--- src/rtl/fp16_pkg.sv ---
// Shared binary16 constants and the sequencer state type used by the FP16
// producers in the floating-point unit.
package fp16_pkg;

  localparam int FP16_EXP_W = 5;
  localparam int FP16_MAN_W = 10;
  localparam int FP16_BIAS  = 15;

  localparam logic [15:0] FP16_POS_INF = 16'h7C00;
  localparam logic [15:0] FP16_ZERO    = 16'h0000;

  typedef enum logic [1:0] {
    IDLE = 2'd0,
    NORM = 2'd1,
    DONE = 2'd2
  } state_e;

endpackage

--- src/rtl/fp16_pack_rne.sv ---
// Packs a normalized 16-bit magnitude (bit 15 set) with sign and biased
// exponent into binary16, rounding to nearest-even.
module fp16_pack_rne
  import fp16_pkg::*;
(
  input  logic        sign_i,
  input  logic [4:0]  exp_i,
  input  logic [15:0] mag_i,
  output logic [15:0] fp_o,
  output logic        inexact_o,
  output logic        overflow_o
);

  function automatic logic rne_up(input logic g, input logic s, input logic lsb);
    return g & (s | lsb);
  endfunction

  logic [FP16_MAN_W-1:0]            man;
  logic                             guard;
  logic                             sticky;
  logic [FP16_EXP_W+FP16_MAN_W-1:0] exp_man;

  // Bit 15 is the hidden one; a mantissa carry ripples into the exponent.
  always_comb begin
    man        = mag_i[14:5];
    guard      = mag_i[4];
    sticky     = |mag_i[3:0];
    exp_man    = {exp_i, man} + 15'(rne_up(guard, sticky, mag_i[5]));
    overflow_o = (exp_man[14:10] == {FP16_EXP_W{1'b1}});
    inexact_o  = guard | sticky;
    fp_o       = overflow_o ? {sign_i, {FP16_EXP_W{1'b1}}, {FP16_MAN_W{1'b0}}}
                            : {sign_i, exp_man};
  end

endmodule

--- src/rtl/fp_int2fp_seq.sv ---
// Sequential integer-to-binary16 converter: normalizes one bit per cycle,
// then rounds to nearest-even. One conversion in flight at a time.
module fp_int2fp_seq
  import fp16_pkg::*;
#(
  parameter int INT_W  = 16,
  parameter int SIGNED = 1
) (
  input  logic             clk,
  input  logic             rst,
  input  logic             in_valid,
  output logic             in_ready,
  input  logic [INT_W-1:0] in_int,
  output logic             out_valid,
  input  logic             out_ready,
  output logic [15:0]      out_fp,
  output logic             out_inexact,
  output logic             out_overflow
);

  state_e      state_q, state_d;
  logic        sign_q, sign_d;
  logic [4:0]  exp_q, exp_d;
  logic [15:0] mag_q, mag_d;
  logic [15:0] fp_q, fp_d;
  logic        inexact_q, inexact_d;
  logic        ovf_q, ovf_d;

  logic             neg;
  logic [INT_W-1:0] abs_v;
  logic [15:0]      mag_in;
  logic [15:0]      pk_fp;
  logic             pk_inexact;
  logic             pk_ovf;

  // The most negative signed input negates to 2^(INT_W-1), which still fits
  // once treated as unsigned.
  assign neg    = (SIGNED != 0) && in_int[INT_W-1];
  assign abs_v  = neg ? ((~in_int) + INT_W'(1)) : in_int;
  assign mag_in = 16'(abs_v);

  fp16_pack_rne u_pack (
    .sign_i    (sign_q),
    .exp_i     (exp_q),
    .mag_i     (mag_q),
    .fp_o      (pk_fp),
    .inexact_o (pk_inexact),
    .overflow_o(pk_ovf)
  );

  always_comb begin
    state_d   = state_q;
    sign_d    = sign_q;
    exp_d     = exp_q;
    mag_d     = mag_q;
    fp_d      = fp_q;
    inexact_d = inexact_q;
    ovf_d     = ovf_q;
    case (state_q)
      IDLE: begin
        if (in_valid) begin
          sign_d = neg;
          mag_d  = mag_in;
          exp_d  = 5'(2 * FP16_BIAS);
          if (mag_in == 16'h0000) begin
            fp_d      = FP16_ZERO;
            inexact_d = 1'b0;
            ovf_d     = 1'b0;
            state_d   = DONE;
          end else begin
            state_d = NORM;
          end
        end
      end
      NORM: begin
        if (!mag_q[15]) begin
          mag_d = mag_q << 1;
          exp_d = exp_q - 5'd1;
        end else begin
          fp_d      = pk_fp;
          inexact_d = pk_inexact;
          ovf_d     = pk_ovf;
          state_d   = DONE;
        end
      end
      DONE: begin
        if (out_ready) state_d = IDLE;
      end
      default: state_d = IDLE;
    endcase
  end

  always_ff @(posedge clk) begin
    if (rst) begin
      state_q   <= IDLE;
      fp_q      <= FP16_ZERO;
      inexact_q <= 1'b0;
      ovf_q     <= 1'b0;
    end else begin
      state_q   <= state_d;
      fp_q      <= fp_d;
      inexact_q <= inexact_d;
      ovf_q     <= ovf_d;
    end
  end

  // Working operand registers are only meaningful once a request is accepted.
  always_ff @(posedge clk) begin
    sign_q <= sign_d;
    exp_q  <= exp_d;
    mag_q  <= mag_d;
  end

  assign in_ready     = (state_q == IDLE);
  assign out_valid    = (state_q == DONE);
  assign out_fp       = fp_q;
  assign out_inexact  = inexact_q;
  assign out_overflow = ovf_q;

endmodule

--- config.mk ---
export PLATFORM = asap7
export DESIGN_NAME = fp_int2fp_seq
export DESIGN_NICKNAME = d
export VERILOG_FILES = /design/src/rtl/fp16_pkg.sv /design/src/rtl/fp16_pack_rne.sv /design/src/rtl/fp_int2fp_seq.sv
export SDC_FILE = /design/constraint.sdc
export NUM_CORES = 1
export LEC_CHECK = 0
export ABC_CLOCK_PERIOD_IN_PS = 577
export BUFFER_PORTS_ARGS = -buffer_cell BUFx2_ASAP7_75t_R
export CELL_PAD_IN_SITES_DETAIL_PLACEMENT = 0
export CELL_PAD_IN_SITES_GLOBAL_PLACEMENT = 1
export CORE_ASPECT_RATIO = 0.7
export CORE_MARGIN = 1
export CORE_UTILIZATION = 50
export CORNER = BC
export DETAILED_ROUTE_END_ITERATION = 6
export GPL_ROUTABILITY_DRIVEN = 0
export PLACE_DENSITY = 0.86
export SLEW_MARGIN = 20
export SYNTH_ARGS = -nofsm -noshare
export SYNTH_HDL_FRONTEND = slang
export SYNTH_SLANG_ARGS = --single-unit
--- constraint.sdc ---
# times in ps, capacitances in fF
create_clock -name clk -period 577 [get_ports clk]
set_input_delay 57.7 -clock clk [delete_from_list [all_inputs] [get_ports clk]]
set_output_delay 57.7 -clock clk [all_outputs]
set_load 5 [all_outputs]
--- asap7_excerpts/config.mk ---
# Some lines of asap7/config.mk
# A value set with ?= is a default, which the design's own settings replace.
export DONT_USE_CELLS          = *x1p*_ASAP7* *xp*_ASAP7*
export DONT_USE_CELLS          += SDF* ICG*
export MIN_ROUTING_LAYER       ?= M2
export MIN_CLK_ROUTING_LAYER   ?= M4
export MAX_ROUTING_LAYER       ?= M7
--- asap7_excerpts/tech.lef ---
# Some lines of asap7/lef/asap7_tech_1x_201209.lef
LAYER M2
  TYPE ROUTING ;
  DIRECTION HORIZONTAL ;
  WIDTH 0.018 ;
  PITCH 0.045 0.036 ;
END M2
LAYER M3
  TYPE ROUTING ;
  DIRECTION VERTICAL ;
  PITCH 0.036 ;
  WIDTH 0.018 ;
END M3
LAYER M4
  TYPE ROUTING ;
  DIRECTION HORIZONTAL ;
  PITCH 0.048 ;
  WIDTH 0.024 ;
END M4
LAYER M5
  TYPE ROUTING ;
  DIRECTION VERTICAL ;
  PITCH 0.048 ;
  WIDTH 0.024 ;
END M5
LAYER M6
  TYPE ROUTING ;
  DIRECTION HORIZONTAL ;
  PITCH 0.064 ;
  WIDTH 0.032 ;
END M6
LAYER M7
  TYPE ROUTING ;
  DIRECTION VERTICAL ;
  PITCH 0.064 ;
  WIDTH 0.032 ;
  TYPE ROUTING ;
  DIRECTION VERTICAL ;
END M7
# Some lines of asap7/lef/asap7sc7p5t_28_R_1x_220121a.lef
SITE asap7sc7p5t
  CLASS CORE ;
  SIZE 0.054 BY 0.270 ;
END asap7sc7p5t
--- asap7_excerpts/setRC.tcl ---
# Some lines of asap7/setRC.tcl
# kohm/um and fF/um, for estimates until the routed wires are extracted.
set_layer_rc -layer M2 -resistance 4.62311E-02 -capacitance 1.84542E-01
set_layer_rc -layer M3 -resistance 3.63251E-02 -capacitance 1.53955E-01
set_layer_rc -layer M4 -resistance 2.03083E-02 -capacitance 1.89434E-01
set_layer_rc -layer M5 -resistance 1.93005E-02 -capacitance 1.71593E-01
set_layer_rc -layer M6 -resistance 1.18619E-02 -capacitance 1.76146E-01
set_layer_rc -layer M7 -resistance 1.25311E-02 -capacitance 1.47030E-01
set_wire_rc -signal -resistance 3.23151E-02 -capacitance 1.73323E-01
set_wire_rc -clock -resistance 5.13971E-02 -capacitance 1.44549E-01
--- asap7_excerpts/cells.lib ---
/* Excerpt of the cell library that the flow read, with its values unchanged. It holds, for a
   selection of cell families, the type with the most instances after synthesis (run 1). Some cells
   of the worst setup path after synthesis (run 1) are included. Delay tables are given for some
   arcs of that path, cut to the rows and columns near its slews and loads. Further tables are
   examples, with their first few index points only. Units and nominal conditions, the same in each
   file, are given once. Other cells, attributes and tables are omitted. */
/* asap7/lib/NLDM/asap7sc7p5t_INVBUF_RVT_FF_nldm_220122.lib.gz */
library (asap7sc7p5t_INVBUF_RVT_FF_nldm_211120) {
  delay_model : table_lookup;
  capacitive_load_unit (1,ff);
  leakage_power_unit : "1pW";
  time_unit : "1ps";
  voltage_unit : "1V";
  nom_temperature : 0;
  nom_voltage : 0.77;
  operating_conditions (PVT_0P77V_0C) {
    process : 1;
    temperature : 0;
    voltage : 0.77;
  }
  lu_table_template (delay_template_7x7_x1) {
    variable_1 : input_net_transition;
    variable_2 : total_output_net_capacitance;
  }
  cell (BUFx12f_ASAP7_75t_R) {
    area : 0.26244;
    pin (Y) {
      direction : output;
      function : "A";
      max_capacitance : 368.64;
      timing () {
        related_pin : "A";
        timing_sense : positive_unate;
        timing_type : combinational;
        cell_fall (delay_template_7x7_x1) {
          index_1 ("5, 10");
          index_2 ("5.76, 11.52, 23.04");
          values ( \
            "12.252, 13.9989, 16.9135", \
            "13.8548, 15.603, 18.5397" \
          );
        }
      }
    }
    pin (A) {
      direction : input;
      capacitance : 2.60175;
    }
  }
  cell (INVx1_ASAP7_75t_R) {
    area : 0.04374;
    leakage_power () {
      value : 32.6162;
    }
    pin (Y) {
      direction : output;
      function : "!A";
      max_capacitance : 46.08;
    }
    pin (A) {
      direction : input;
      capacitance : 0.683716;
    }
  }
}
/* asap7/lib/NLDM/asap7sc7p5t_OA_RVT_FF_nldm_211120.lib.gz */
library (asap7sc7p5t_OA_RVT_FF_nldm_211120) {
  lu_table_template (delay_template_7x7_x1) {
    variable_1 : input_net_transition;
    variable_2 : total_output_net_capacitance;
  }
  cell (OAI21x1_ASAP7_75t_R) {
    area : 0.11664;
    pin (Y) {
      direction : output;
      function : "(!A1 * !A2) + (!B)";
      max_capacitance : 46.08;
      timing () {
        related_pin : "A1";
        timing_sense : negative_unate;
        timing_type : combinational;
        cell_rise (delay_template_7x7_x1) {
          index_1 ("5, 10, 20");
          index_2 ("0.72, 1.44");
          values ( \
            "7.6241, 9.54004", \
            "9.12952, 11.0154", \
            "11.6419, 13.9745" \
          );
        }
      }
    }
    pin (A1) {
      direction : input;
      capacitance : 1.23921;
    }
    pin (A2) {
      direction : input;
      capacitance : 1.07892;
    }
    pin (B) {
      direction : input;
      capacitance : 1.37889;
    }
  }
}
/* asap7/lib/NLDM/asap7sc7p5t_SIMPLE_RVT_FF_nldm_211120.lib.gz */
library (asap7sc7p5t_SIMPLE_RVT_FF_nldm_250407) {
  lu_table_template (delay_template_7x7) {
    variable_1 : input_net_transition;
    variable_2 : total_output_net_capacitance;
  }
  cell (AND2x4_ASAP7_75t_R) {
    area : 0.1458;
    pin (Y) {
      direction : output;
      function : "(A * B)";
      max_capacitance : 184.32;
      timing () {
        related_pin : "A";
        timing_sense : positive_unate;
        timing_type : combinational;
        cell_fall (delay_template_7x7) {
          index_1 ("5, 10");
          index_2 ("2.88, 5.76");
          values ( \
            "14.2719, 16.503", \
            "15.9704, 18.202" \
          );
        }
      }
    }
    pin (A) {
      direction : input;
      capacitance : 1.12829;
    }
    pin (B) {
      direction : input;
      capacitance : 1.0873;
    }
  }
  cell (AND3x2_ASAP7_75t_R) {
    area : 0.10206;
    pin (Y) {
      direction : output;
      function : "(A * B * C)";
      max_capacitance : 92.16;
      timing () {
        related_pin : "C";
        timing_sense : positive_unate;
        timing_type : combinational;
        cell_fall (delay_template_7x7) {
          index_1 ("10, 20, 40");
          index_2 ("1.44, 2.88, 5.76");
          values ( \
            "14.8486, 16.9892, 20.7051", \
            "18.0464, 20.1897, 23.9197", \
            "22.7813, 25.0381, 28.8488" \
          );
        }
      }
    }
    pin (A) {
      direction : input;
      capacitance : 0.654126;
    }
    pin (B) {
      direction : input;
      capacitance : 0.612335;
    }
    pin (C) {
      direction : input;
      capacitance : 0.645518;
    }
  }
  cell (OR3x1_ASAP7_75t_R) {
    area : 0.08748;
    cell_leakage_power : 72.8067;
    leakage_power () {
      value : 72.8067;
    }
    pin (Y) {
      direction : output;
      function : "(A) + (B) + (C)";
      max_capacitance : 46.08;
    }
    pin (A) {
      direction : input;
      capacitance : 0.653695;
    }
    pin (B) {
      direction : input;
      capacitance : 0.613187;
    }
    pin (C) {
      direction : input;
      capacitance : 0.646268;
    }
  }
  cell (OR3x2_ASAP7_75t_R) {
    area : 0.10206;
    pin (Y) {
      direction : output;
      function : "(A) + (B) + (C)";
      max_capacitance : 92.16;
      timing () {
        related_pin : "B";
        timing_sense : positive_unate;
        timing_type : combinational;
        cell_fall (delay_template_7x7) {
          index_1 ("10, 20, 40");
          index_2 ("2.88, 5.76");
          values ( \
            "27.8852, 32.607", \
            "30.1221, 34.8466", \
            "34.3458, 39.1263" \
          );
        }
      }
    }
    pin (A) {
      direction : input;
      capacitance : 0.654571;
    }
    pin (B) {
      direction : input;
      capacitance : 0.613134;
    }
    pin (C) {
      direction : input;
      capacitance : 0.643408;
    }
  }
  cell (OR5x2_ASAP7_75t_R) {
    area : 0.13122;
    pin (Y) {
      direction : output;
      function : "(A) + (B) + (C) + (D) + (E)";
      max_capacitance : 92.16;
      timing () {
        related_pin : "E";
        timing_sense : positive_unate;
        timing_type : combinational;
        cell_fall (delay_template_7x7) {
          index_1 ("5, 10, 20");
          index_2 ("2.88, 5.76");
          values ( \
            "42.3403, 48.0643", \
            "43.2119, 48.9314", \
            "44.6497, 50.3752" \
          );
        }
      }
    }
    pin (A) {
      direction : input;
      capacitance : 0.567263;
    }
    pin (B) {
      direction : input;
      capacitance : 0.522543;
    }
    pin (C) {
      direction : input;
      capacitance : 0.520554;
    }
    pin (D) {
      direction : input;
      capacitance : 0.52043;
    }
    pin (E) {
      direction : input;
      capacitance : 0.562403;
    }
  }
}
/* asap7/lib/NLDM/asap7sc7p5t_SEQ_RVT_FF_nldm_220123.lib */
library (asap7sc7p5t_SEQ_RVT_FF_nldm_220123) {
  power_lut_template (passive_power_template_7x1) {
    variable_1 : input_transition_time;
  }
  cell (DFFHQNx1_ASAP7_75t_R) {
    area : 0.2916;
    leakage_power () {
      value : 150.698;
    }
    pin (QN) {
      direction : output;
      function : "IQN";
      max_capacitance : 46.08;
    }
    pin (CLK) {
      direction : input;
      capacitance : 0.52201;
      internal_power () {
        when : "(!D * !QN)";
        fall_power (passive_power_template_7x1) {
          index_1 ("5, 10");
          values ( \
            "0.729938, 0.724046" \
          );
        }
      }
    }
    pin (D) {
      direction : input;
      capacitance : 0.62135;
    }
    ff (IQN,IQNN) {
      clocked_on : "CLK";
      next_state : "!D";
    }
  }
}
; ---- Cells and area after synthesis (run 1), for the excerpt's cell types
[synth_cell_usage]
columns = cell, count, total_area_um2
row1 = DFFHQNx1, 42, 12.247
row2 = INVx1, 35, 1.531
row3 = OR3x1, 32, 2.799
row4 = OAI21x1, 23, 2.683
row5 = BUFx12f, 2, 0.525
row6 = AND2x4, 1, 0.146
row7 = OR5x2, 1, 0.131
row8 = AND3x2, 1, 0.102
row9 = OR3x2, 1, 0.102
row10 = other types (25), 180, 19.741
row11 = total, 318, 40.008

; ---- Worst setup path after synthesis (run 1), arc by arc
; Ideal clock, no wire load.
[synth_path_start]
path_kind = in2reg
port_arrival_ps = 57.7
[synth_path_arcs]
columns = cell, pins, edge_in_out, in_slew_ps, output_load_fF, cell_delay_ps, out_arrival_ps
row1 = OR5x2, E to Y, fall to fall, 0.0, 3.61, 42.9, 100.6
row2 = OR3x2, B to Y, fall to fall, 20.0, 5.03, 33.6, 134.3
row3 = OR5x1, D to Y, fall to fall, 19.2, 1.27, 35.9, 170.2
row4 = AND3x2, C to Y, fall to fall, 14.4, 2.76, 18.2, 188.4
row5 = AND2x4, A to Y, fall to fall, 9.8, 2.60, 15.7, 204.1
row6 = BUFx12f, A to Y, fall to fall, 6.8, 9.95, 14.1, 218.2
row7 = BUFx12f, A to Y, fall to fall, 8.6, 12.25, 15.3, 233.5
row8 = OAI21x1, A1 to Y, fall to rise, 9.7, 0.62, 8.8, 242.3
[synth_path_end]
arrival_time_ps = 242.3
required_time_ps = 561.7
slack_ps = 319.4

==> impl_results.md, run 1 <==
* Outcome: finished, final reports clean
* Data required time at the worst endpoint at 519 ps
* Root Buffer: BUFx4
* Peak VDD IR at 2750 uV
* Non-Filler Cell Area, Final at 43.3 um^2
* Worst R2R Start: state_q[1]$_SDFFE_PP0P_
* Slack of the critical path at 296 ps
* Count of mapped cells out of synthesis at roughly 320
* Capturing element type of the critical path: primary output
* Number of standard cells in the final layout excluding fillers at roughly 400
* Critical Path Fanout Max at 18
* Setup repair after global routing missed its margin: no
* Number of buffers created by CTS at 5
* Worst hold start: in_int[0]
* Top cells by area in the synthesized netlist: DFFHQNx1, XNOR2x2, OR3x1
* Largest family of logic cells by synthesized area: compound AO/OA/AOI/OAI gates
* Via density at between 7 and 8
* Kind of launch point of the worst setup path: register
* Post-route antenna net violation count at 0
* Final setup violating endpoints at 0
* P per Cell Area at 8220 nW/um^2
* Worst hold path type: input port to register
* Number of warnings printed during yosys synthesis at 1
* Post-Place Setup Slack at just over 300 ps
* Dpl cell area at ~42 um^2
* Worst reg2reg path endpoint: out_fp[15]$_SDFFE_PP0P_
* Pre-Repair DR Iteration Count at 4
* Clock tree from TritonCTS: done
* Die area at 120 um^2
* Count of buffers from port buffering at 39
* Post-Syn Area at about 40 um^2
* Wire length of the first global-routing pass at between 1 and 1.5 mm
* Vias after detailed routing at 2949
* Number of pins with negative max-slew slack in the final report at 0
* Main flop type after synthesis: DFFHQNx1
* Total wire length after detailed routing at about 740 um
* Number of cells on the worst reg-to-reg path at 6
* Data arrival at the endpoint of the critical path at between 200 and 250 ps
* Sum of internal, switching and leakage power at around 0.36 mW
* Cell with the most instances after synthesis: DFFHQNx1
* Number of flip-flops and latches in the synthesized netlist at 42
* Fraction of final layout cells sized beyond drive strength 1 at a little under two fifths
* Hold worst-path end: mag_q[0]$_DFFE_PP_
* Initial Util at roughly half
* Number of buffers inserted by post-CTS setup repair at 0
* Sequential fraction of the synthesis area at between 30 and 40%
* Count of unique library cells instantiated by Yosys at 34
* Compound-cell area share of the yosys netlist at between 20% and 30%
* Top-level port count at 40
* Per-cell routed wire length at approximately 1.9 um
* Vias in the first global route at about 2800
* Async set-reset flop share out of synthesis at 0%
* Maximum count of clock buffers along a single path at 2
* Fraction of post-synthesis cell area in the top cell type by area at a little under a third
* Final Hold Fails at 0
* Clock tree skew after final layout at around 2.7 ps
* Slew Limit Headroom at a little over three fifths
* Count of hold buffers inserted by post-cts repair at 0
* Xor-xnor portion of the synthesized cell area at roughly 11%
* Setup Crit Path Kind: register to primary output
* Synthesized netlist net count at between 300 and 400
* Y dimension of the die at approximately 9.5 um
* Portion of the clock cycle consumed by the worst path in the final layout at between 40 and 50%
* Max frequency at 3560 MHz
* Number of H-tree levels at 2
* Clock-pin slew reported for the worst setup and hold paths after clock tree synthesis at between 15 and 20 ps
* Reg2Reg Setup Slack at between 300 and 400 ps
* Post-route core utilization at between 50% and 60%
* Maximum capacitance violations at 0
* Placed insts at about 390
* Insertion delay of the later-clocked pin in the worst-skew pair at 43 ps
* Pin count of the biggest net entering global routing at 40
* Leak at roughly 28 nW
* Number of placement rows at 27
* Actual slew at the worst max-slew pin at ~120 ps
* Total congestion overflow at 0
* Depth of the worst hold-timing path at 2
* Simple logic cell fraction of the synthesized area at 22.2%
* X dimension of the die at approximately 13 um
* Synthesized area per cell at about 0.13 um^2
* Leading area contributor after synthesis: DFFHQNx1
* Area share of fa/ha/maj cells after synthesis at 0%
* Count of routing violations after the opening detailed-route iteration at 55
* Top cells by count, synth: DFFHQNx1, INVx1, OR3x1, OAI21x1, XNOR2x2
* DR DRC count at 0
* Synthesis-to-finish area growth at 8.27%
* ANT cells at 0
* Floorplan Core Area at approximately 78 um^2
* Setup_tns at 0 ps
* Layout Nets at 360
* Worst slack on hold paths at around 33 ps
* Overall Global Routing Usage at around 7.7%
* Clock net sink count at 42
* Sum of net half-perimeters after detailed placement at roughly 540 um
* CTS resizes at 0
* Min cycle time layout at about 280 ps
## registers in the layout (all words and copies together) (netlist names)
| signal | cells |
|---|---|
| out_overflow | 1 |
| sign_q | 1 |
| out_fp | 16 |
| mag_q | 16 |
| state_q | 2 |
| out_inexact | 1 |
| exp_q | 5 |
## area by class of cell
| class | instances | area (um^2) |
|---|---|---|
| Clock buffer | 7 | 0.977 |
| Clock inverter | 1 | 0.0729 |
| Timing Repair Buffer | 39 | 2.84 |
| Sequential cell | 42 | 12.2 |
| Tap cell | 54 | 1.57 |
| Multi-Input combinational cell | 217 | 24.1 |
| Fill cell | 411 | 34.2 |
| Inverter | 35 | 1.53 |
## kinds of logic (layout without fill, tap and decap cells)
logic type / Yosys count / after routing
XOR/XNOR: 27 / 27
AO/OA/AOI/OAI: 95 / 95
flip-flops: 42 / 42
AND/OR/NAND/NOR: 95 / 95
buffers and inverters: 59 / 82
## worst max-delay path, stage by stage, from the launching register on
cell and delay, ps:
DFFHQNx1 59, NAND2x1 56, INVx1 29, BUFx2 28
## layer usage
metal	GRT usage [%]	vias to the layer above	routed length [um]
M7	0	-	0
M6	0	0	0
M5	2.27	0	22
M4	2.81	31	61
M3	14.3	147	351
M2	18.0	1604	305
M1	-	1167	-
## power by group
part	switching (mW)	leakage (nW)	total [mW]	internal [mW]
Sequential	0.0273	6.53	0.166	0.138
Clock	0.0386	0.886	0.0836	0.0450
Combinational	0.0531	20.5	0.107	0.0534
Total	0.119	27.9	0.356	0.237
## worst max-delay path by stage
stage | from | endpoint | slack (ps) | depth (start not counted)
final | state_q[1]$_SDFFE_PP0P_ | in_ready | 296 | 3
after global routing | state_q[1]$_SDFFE_PP0P_ | in_ready | 285 | 3
after CTS | state_q[0]$_SDFFE_PP0P_ | in_ready | 294 | 3
after detailed placement | in_int[3] | out_inexact$_SDFFE_PP0P_ | 307 | 7
after global placement | in_int[3] | out_inexact$_SDFFE_PP0P_ | 309 | 7
after floorplan | in_int[4] | out_fp[0]$_SDFFE_PP0P_ | 319 | 8
## cells in the final DEF (no fill, tap or decap)
cell type / synthesis / final
DFFHQNx1: 42 / 42
BUFx2: 20 / 39
INVx1: 35 / 35
OR3x1: 32 / 32
XNOR2x2: 23 / 23
OAI21x1: 23 / 23
AO21x1: 21 / 21
OA21x2: 16 / 16
NAND2x1: 15 / 15
OA33x2: 10 / 10
AND2x2: 8 / 8
OR2x2: 8 / 8
AOI21x1: 7 / 7
OAI22x1: 7 / 7
OR4x1: 7 / 7
AND3x1: 6 / 6
BUFx4: 0 / 5
OR5x1: 4 / 4
XOR2x2: 4 / 4
AO32x1: 4 / 4
OA211x2: 4 / 4
AND4x1: 4 / 4
NOR2x1: 3 / 3
OR4x2: 2 / 2
BUFx12: 0 / 2
OR5x2: 1 / 1
OR3x2: 1 / 1
OR3x4: 1 / 1
AND3x2: 1 / 1
AO21x2: 1 / 1
AND2x4: 1 / 1
NOR3x1: 1 / 1
AOI22x1: 1 / 1
OA31x2: 1 / 1
INVx3: 0 / 1
(Power assumes the default switching activity.)
==> run 2: changes to the inputs <==
ABC_AREA = 1   (was not set)
ABC_CLOCK_PERIOD_IN_PS = 280   (was 577)
CORE_UTILIZATION = 47   (was 50)
PLACE_DENSITY = 0.81   (was 0.86)
clock period = 280 ps   (was 577 ps; I/O delays follow)
==> impl_results.md, run 2 <==
* Gate power share at 59.8% (was 29.9%)
* Crit. path cell count at 8 (was 3)
* Pin count of the biggest net entering global routing at 21 (was 40)
* Commonest non-fill, non-tap cell in the layout: INVx1 (was DFFHQNx1)
* Number of H-tree levels at 2 (unchanged)
* ANT cells at 0 (unchanged)
* Clock tree from TritonCTS: done (unchanged)
* Total congestion overflow at 0 (unchanged)
* Layout Nets at 465 (was 360)
* X dimension of the die at 14.1 um (was 12.7 um)
* Count of buffers from port buffering at 39 (unchanged)
* Count of routing violations after the opening detailed-route iteration at 77 (was 55)
* Data arrival at the endpoint of the critical path at 280 ps (was 223 ps)
* Sequential fraction of the synthesis area at 25.4% (was 30.6%)
* Setup_tns at 0 ps (unchanged)
* Top-level port count at 40 (unchanged)
* Number of buffers and inverters on the critical path at 2 (unchanged)
* Portion of the clock cycle consumed by the worst path in the final layout at between 80 and 90%
* Die area at 148 um^2 (was 120 um^2)
* Critical-path cell list: INVx2 > AND3x1 > NOR2x1 > INVx2 > AND3x1 > AND2x2 > AO21x1 > AO21x1 (was NAND2x1 > INVx1 > BUFx2)
* Final setup violating endpoints at 0 (unchanged)
* Reported net switching power at 0.755 mW (was 0.119 mW)
* Post-Syn Area at 48.2 um^2 (was 40.0 um^2)
* Top cells by count, synth: INVx1, AOI21x1, DFFHQNx1, NOR2x1, OAI21x1 (was DFFHQNx1, INVx1, OR3x1, OAI21x1, XNOR2x2)
* Max frequency at 4080 MHz
* Capturing element type of the critical path: register (was primary output)
* Count of mapped cells out of synthesis at 405 (was 318)
* Min cycle time layout at around 240 ps
* Leading area contributor after synthesis: DFFHQNx1 (unchanged)
* CTS resizes at 0 (unchanged)
* Fraction of power consumed by sequential logic at 27.5% (was 46.6%)
* Total wire length after detailed routing at 907 um (was 741 um)
* Synthesized netlist net count at 425 (was 338)
* Count of unique library cells instantiated by Yosys at 35 (was 34)
* Floorplan Core Area at 101 um^2 (was 77.6 um^2)
* Depth of the worst hold-timing path at 2 (unchanged)
* Final Hold Fails at 0 (unchanged)
* Maximum single-stage delay on the critical path at 57 ps (was 59 ps)
* Maximum capacitance violations at 0 (unchanged)
* Leak at 31.9 nW (was 27.9 nW)
* Number of placement rows at 31 (was 27)
* Reg2Reg Setup Slack at 35 ps (was 308 ps)
* Hold worst-path end: mag_q[0]$_DFFE_PP_ (unchanged)
* Number of flip-flops and latches in the synthesized netlist at 42 (unchanged)
* Root Buffer: BUFx4 (unchanged)
* Main flop type after synthesis: DFFHQNx1 (unchanged)
* Y dimension of the die at 10.5 um (was 9.48 um)
* Setup repair after global routing missed its margin: no (unchanged)
* Worst reg2reg path endpoint: exp_q[4]$_SDFFCE_PN1P_ (was out_fp[15]$_SDFFE_PP0P_)
* Clock net sink count at 42 (unchanged)
* Per-cell routed wire length at 1.79 um (was 1.88 um)
* Number of buffers created by CTS at 5 (unchanged)
* Number of cells on the worst reg-to-reg path at 8 (was 6)
* Fraction of post-synthesis cell area in the top cell type by area at 25.4% (was 30.6%)
* Sum of net half-perimeters after detailed placement at 755 um (was 539 um)
* Wire length of the first global-routing pass at 1.50 mm (was 1.22 mm)
* Insertion delay of the later-clocked pin in the worst-skew pair at 43 ps (about the same)
* Peak VDD IR at 8910 uV (was 2750 uV)
* Via density at 6.76 (was 7.47)
* Setup Crit Path Kind: register to register (was register to primary output)
* Top cells by area in the synthesized netlist: DFFHQNx1, AOI21x1, NAND3x1 (was DFFHQNx1, XNOR2x2, OR3x1)
* Kind of launch point of the worst setup path: register (unchanged)
* Slew Limit Headroom at 70.4% (was 62.7%)
* Vias in the first global route at 3220 (was 2774)
* Pre-Repair DR Iteration Count at 3 (was 4)
* Worst hold path type: input port to register (unchanged)
* Worst hold start: in_valid (was in_int[0])
* Data required time at the worst endpoint at 315 ps (was 519 ps)
* Relative contribution of the clock network to total power at 12.6% (was 23.5%)
* Synthesized area per cell at 0.119 um^2 (was 0.126 um^2)
* Maximum count of clock buffers along a single path at 2 (unchanged)
* Vias after detailed routing at 3434 (was 2949)
* Actual slew at the worst max-slew pin at 94.8 ps (was 119 ps)
* Number of buffers inserted by post-CTS setup repair at 0 (unchanged)
* Number of pins with negative max-slew slack in the final report at 0 (unchanged)
* Post-route antenna net violation count at 0 (unchanged)
* Clock-pin slew reported for the worst setup and hold paths after clock tree synthesis at 20 ps (was 19 ps)
* Switching Fraction at 47.2% (was 33.4%)
* Critical path's slowest cell: DFFHQNx1 (unchanged)
* Cell with the most instances after synthesis: INVx1 (was DFFHQNx1)
* DR DRC count at 0 (unchanged)
* Fraction of final layout cells sized beyond drive strength 1 at 25.1% (was 37.8%)
* Synthesis-to-finish area growth at 11.7% (was 8.27%)
* Async set-reset flop share out of synthesis at 0% (unchanged)
* Cell family contributing the most delay on the critical path: simple AND/OR/NAND/NOR gates (was flip-flops)
* Internal Pwr Total at 0.844 mW (was 0.237 mW)
* Worst slack on hold paths at 2.26 ps (was 32.8 ps)
* P per Cell Area at 29700 nW/um^2 (was 8220 nW/um^2)
* Count of hold buffers inserted by post-cts repair at 0 (unchanged)
* Post-route core utilization at 53.4% (was 55.9%)
* Critical Path Fanout Max at 15 (was 18)
* Number of warnings printed during yosys synthesis at 1 (unchanged)
* Outcome: finished, final reports clean (unchanged)
* Clock tree skew after final layout at 3.19 ps (was 2.66 ps)
* Overall Global Routing Usage at 7.83% (was 7.68%)
* Initial Util at 47.8% (was 51.6%)
* Top library cells by usage in the layout, fill and taps aside: INVx1, AOI21x1, DFFHQNx1 (was DFFHQNx1, BUFx2, INVx1)
* Worst R2R Start: state_q[0]$_SDFFE_PP0P_ (was state_q[1]$_SDFFE_PP0P_)
==> run 2: how the worst max path moves through the flow <==
stage | startpoint | to | slack (ps)
2_1_floorplan | mag_q[4]$_DFFE_PP_ | out_fp[5]$_SDFFE_PP0P_ | 40
3_3_place_gp | in_int[0] | out_inexact$_SDFFE_PP0P_ | 31
3_5_place_dp | in_int[0] | out_fp[1]$_SDFFE_PP0P_ | 28
4_1_cts | mag_q[5]$_DFFE_PP_ | out_fp[6]$_SDFFE_PP0P_ | 38
5_1_grt | state_q[0]$_SDFFE_PP0P_ | exp_q[4]$_SDFFCE_PN1P_ | 26
6_report | state_q[0]$_SDFFE_PP0P_ | exp_q[4]$_SDFFCE_PN1P_ | 35
==> run 2: cell families (layout without fill, tap and decap cells) <==
family	after synthesis	count (layout)	share of synthesized area (%)
DFF	42	42	25.4
xor gates and xnor gates	13	13	4.38
buffers and inverters	83	124	9.16
and+or+nand+nor	133	133	29.8
AOI/OAI and AO/OA	134	134	31.2
==> run 2: worst register-to-register path, stage delays in order (launching register included) <==
cell	delay, ps
DFFHQNx1	57
INVx2	21
AND3x1	40
NOR2x1	19
INVx2	25
AND3x1	31
AND2x2	20
AO21x1	14
AO21x1	12
==> run 2: power groups by stage <==
stage          Combinational (mW)  Sequential [mW]  Clock [mW]
6_report                    0.957            0.440       0.202
2_1_floorplan               0.858            0.433           0
4_1_cts                     0.958            0.441       0.204
3_5_place_dp                0.955            0.450           0
3_3_place_gp                0.954            0.449           0
5_1_grt                     0.998            0.446       0.209
==> run 2: layout make-up <==
cell class	count	area (um^2)
Fill cell	551	46.9
Sequential cell	42	12.2
Tap cell	62	1.81
Inverter	64	2.87
Timing Repair Buffer	52	4.10
Clock buffer	8	1.30
Multi-Input combinational cell	280	31.6
==> run 2: layer usage <==
| layer | vias to the layer above | track usage [%] | wire length (um) |
|---|---|---|---|
| M7 | - | 0 | 0 |
| M6 | 0 | 0 | 0 |
| M5 | 0 | 2.00 | 28 |
| M4 | 35 | 2.23 | 72 |
| M3 | 139 | 13.1 | 378 |
| M2 | 1840 | 21.0 | 427 |
| M1 | 1420 | - | - |
==> run 2: stage by stage <==
| step | instances | setup WS (ps) | power, mW | instance area (um^2) |
|---|---|---|---|---|
| after detailed placement | 500 | 28.0 | 1.41 | 52.6 |
| after CTS | 508 | 37.9 | 1.60 | 53.9 |
| final | 508 | 35.2 | 1.60 | 53.9 |
| after floorplan | 405 | 39.8 | 1.29 | 48.2 |
| after global routing | 508 | 26.4 | 1.65 | 53.9 |
| after global placement | 500 | 30.5 | 1.40 | 52.6 |
==> run 3: changes to the inputs <==
SYNTH_HIERARCHICAL = 1   (was not set)
SYNTH_MINIMUM_KEEP_SIZE = 0   (was not set)
==> impl_results.md, run 3 <==
* Number of placement rows at 31 (unchanged)
* Layout Nets at 484 (was 465)
* Y dimension of the die at 10.7 um (was 10.5 um)
* Maximum capacitance violations at 0 (unchanged)
* Number of H-tree levels at 2 (unchanged)
* Synthesis-to-finish area growth at 8.72% (was 11.7%)
* Leak at 33.1 nW (was 31.9 nW)
* Wire length of the first global-routing pass at 1.51 mm (was 1.50 mm)
* Setup_tns at 0 ps (unchanged)
* Clock tree skew after final layout at 2.23 ps (was 3.19 ps)
* Insertion delay of the later-clocked pin in the worst-skew pair at 42 ps (was 43 ps)
* Vias after detailed routing at 3501 (was 3434)
* Min cycle time layout at 250 ps (was 245 ps)
* Dpl cell area at 54.0 um^2 (was 52.6 um^2)
* Sum of internal, switching and leakage power at 1.66 mW (was 1.60 mW)
* Total congestion overflow at 0 (unchanged)
* Number of buffers created by CTS at 5 (unchanged)
* Clock tree from TritonCTS: done (unchanged)
* Count of unique library cells instantiated by Yosys at 33 (was 35)
* Number of pins with negative max-slew slack in the final report at 0 (unchanged)
* Root Buffer: BUFx4 (unchanged)
* Data arrival at the endpoint of the critical path at 280 ps (about the same)
* Slew Limit Headroom at 67.8% (was 70.4%)
* Final Hold Fails at 0 (unchanged)
* P per Cell Area at 30300 nW/um^2 (was 29700 nW/um^2)
* Commonest non-fill, non-tap cell in the layout: INVx1 (unchanged)
* Setup Crit Path Kind: register to register (unchanged)
* Synthesized area per cell at 0.117 um^2 (was 0.119 um^2)
* X dimension of the die at 14.4 um (was 14.1 um)
* Fraction of final layout cells sized beyond drive strength 1 at 24.7% (was 25.1%)
* Leading area contributor after synthesis: DFFHQNx1 (unchanged)
* Clock net sink count at 42 (unchanged)
* Total wire length after detailed routing at 889 um (was 907 um)
* Data required time at the worst endpoint at 310 ps (was 315 ps)
* Wire length on M4 at 65 um (was 72 um)
* Clock-pin slew reported for the worst setup and hold paths after clock tree synthesis at 18 ps (was 20 ps)
* Non-Filler Cell Area, Final at 54.7 um^2 (was 53.9 um^2)
* Count of buffers from port buffering at 39 (unchanged)
* Async set-reset flop share out of synthesis at 0% (unchanged)
* Die area at 153 um^2 (was 148 um^2)
* Post-route M2 wirelength at 426 um (was 427 um)
* Capturing element type of the critical path: register (unchanged)
* Vias in the first global route at 3328 (was 3220)
* Pre-Repair DR Iteration Count at 3 (unchanged)
* Top library cells by usage in the layout, fill and taps aside: INVx1, DFFHQNx1, BUFx2 (was INVx1, AOI21x1, DFFHQNx1)
* Pin count of the biggest net entering global routing at 21 (unchanged)
* Post-route antenna net violation count at 0 (unchanged)
* Top cells by area in the synthesized netlist: DFFHQNx1, AOI21x1, NAND3x1 (unchanged)
* Number of warnings printed during yosys synthesis at 33 (was 1)
* Overall Global Routing Usage at 7.41% (was 7.83%)
* Per-cell routed wire length at 1.69 um (was 1.79 um)
* Cell with the most instances after synthesis: INVx1 (unchanged)
* Portion of the clock cycle consumed by the worst path in the final layout at 89.2% (was 87.4%)
* Max frequency at 4000 MHz (was 4080 MHz)
* Final setup violating endpoints at 0 (unchanged)
* Top cells by count, synth: INVx1, DFFHQNx1, NAND2x1, AOI21x1, NOR2x1 (was INVx1, AOI21x1, DFFHQNx1, NOR2x1, OAI21x1)
* DR DRC count at 0 (unchanged)
* Worst slack on hold paths at 6.34 ps (was 2.26 ps)
* Worst hold path type: input port to register (unchanged)
* Peak VDD IR at 9710 uV (was 8910 uV)
* CTS resizes at 0 (unchanged)
* Top-level port count at 40 (unchanged)
* Kind of launch point of the worst setup path: register (unchanged)
* Floorplan Core Area at 103 um^2 (was 101 um^2)
* Sequential fraction of the synthesis area at 24.3% (was 25.4%)
* Outcome: finished, final reports clean (unchanged)
* Synthesized netlist net count at 449 (was 425)
* Maximum count of clock buffers along a single path at 2 (unchanged)
* Count of routing violations after the opening detailed-route iteration at 54 (was 77)
* M3 Routed Length at 374 um (was 378 um)
* Count of mapped cells out of synthesis at 429 (was 405)
* Main flop type after synthesis: DFFHQNx1 (unchanged)
* Via density at 6.64 (was 6.76)
* Initial Util at 48.9% (was 47.8%)
* Critical Path Fanout Max at 6 (was 15)
* Number of flip-flops and latches in the synthesized netlist at 42 (unchanged)
* Sum of net half-perimeters after detailed placement at 735 um (was 755 um)
* Post-Syn Area at 50.3 um^2 (was 48.2 um^2)
* Number of buffers inserted by post-CTS setup repair at 0 (unchanged)
* Fraction of post-synthesis cell area in the top cell type by area at 24.3% (was 25.4%)
* Setup repair after global routing missed its margin: no (unchanged)
* ANT cells at 0 (unchanged)
* Actual slew at the worst max-slew pin at 103 ps (was 94.8 ps)
* Number of fillers in the final layout at 563 (was 551)
* Count of hold buffers inserted by post-cts repair at 0 (unchanged)
==> run 3: cell count changes after synthesis, moves of 3 or more <==
cell / previous run / this run
XOR2x2: 9 / 15
OAI21x1: 30 / 27
OA22x2: 3 / 6
OA21x2: 17 / 13
AOI22x1: 7 / 4
AND3x1: 14 / 26
INVx1: 60 / 70
NAND2x1: 27 / 40
AOI21x1: 45 / 38
==> run 3: logic make-up (layout without fill, tap and decap cells) <==
kind of cell    after synthesis  count (layout)  synth area share (%)
simple gates                154             154                  31.9
flops                        42              42                  24.3
compound gates              118             118                  26.2
buf+inv                      93             129                  10.4
xor+xnor                     22              22                  7.12
==> run 3: routing by layer <==
| layer | global-route usage, % | vias to the layer above | part of all wire, % |
|---|---|---|---|
| M7 | 0 | - | 0 |
| M6 | 0 | 0 | 0 |
| M1 | - | 1451 | - |
| M2 | 19.6 | 1881 | 48 |
| M4 | 2.17 | 32 | 7.3 |
| M3 | 12.8 | 137 | 42 |
| M5 | 1.54 | 0 | 2.5 |
==> run 3: final timing paths <==
kind                          startpoint                     end  slack (ps)  cells after the start
hold reg to reg   exp_q[4]$_SDFFCE_PN1P_  exp_q[4]$_SDFFCE_PN1P_          36                      1
setup reg to reg      mag_q[4]$_DFFE_PP_  out_fp[2]$_SDFFE_PP0P_          30                     12
setup / recovery      mag_q[4]$_DFFE_PP_  out_fp[2]$_SDFFE_PP0P_          30                     12
hold / removal                  in_valid      mag_q[0]$_DFFE_PP_           6                      2
==> run 3: layout make-up <==
cell class              count  area [um^2]  share of cell area [%]
inverters                  72         3.19                    5.83
repair buffers             49         3.89                    7.11
clock buffers               7        0.656                    1.20
multi-input cells         294         32.9                    60.0
clock inverters             1       0.0729                   0.133
well taps                  62         1.81                    3.30
flip-flops and latches     42         12.2                    22.4
==> run 3: per-stage QoR <==
stage / util [%] / worst slack [ps] / cells
2_1_floorplan: - / 43.5 / 429
3_3_place_gp: 52.4 / 35.2 / 519
3_5_place_dp: 52.4 / 33.1 / 519
4_1_cts: 53.1 / 29.5 / 527
5_1_grt: 53.1 / 20.5 / 527
6_report: 53.1 / 30.2 / 527
==> run 3: power breakdown <==
part	leakage, nW	switching (mW)	internal, mW	total [mW]
clock network	0.516	0.0756	0.0540	0.130
logic	26.1	0.689	0.428	1.12
registers	6.52	0.0445	0.370	0.414
==> run 3: worst max-delay path, cell delays in order (launching register included) <==
cell	delay (ps)
DFFHQNx1	42
INVx1	18
NAND2x2	22
NOR2x2	20
NAND2x2	14
NOR2x1	11
XOR2x2	27
NOR3x1	10
BUFx3	21
AOI21x1	10
AND3x1	20
NAND3x1	9
AOI21x1	10
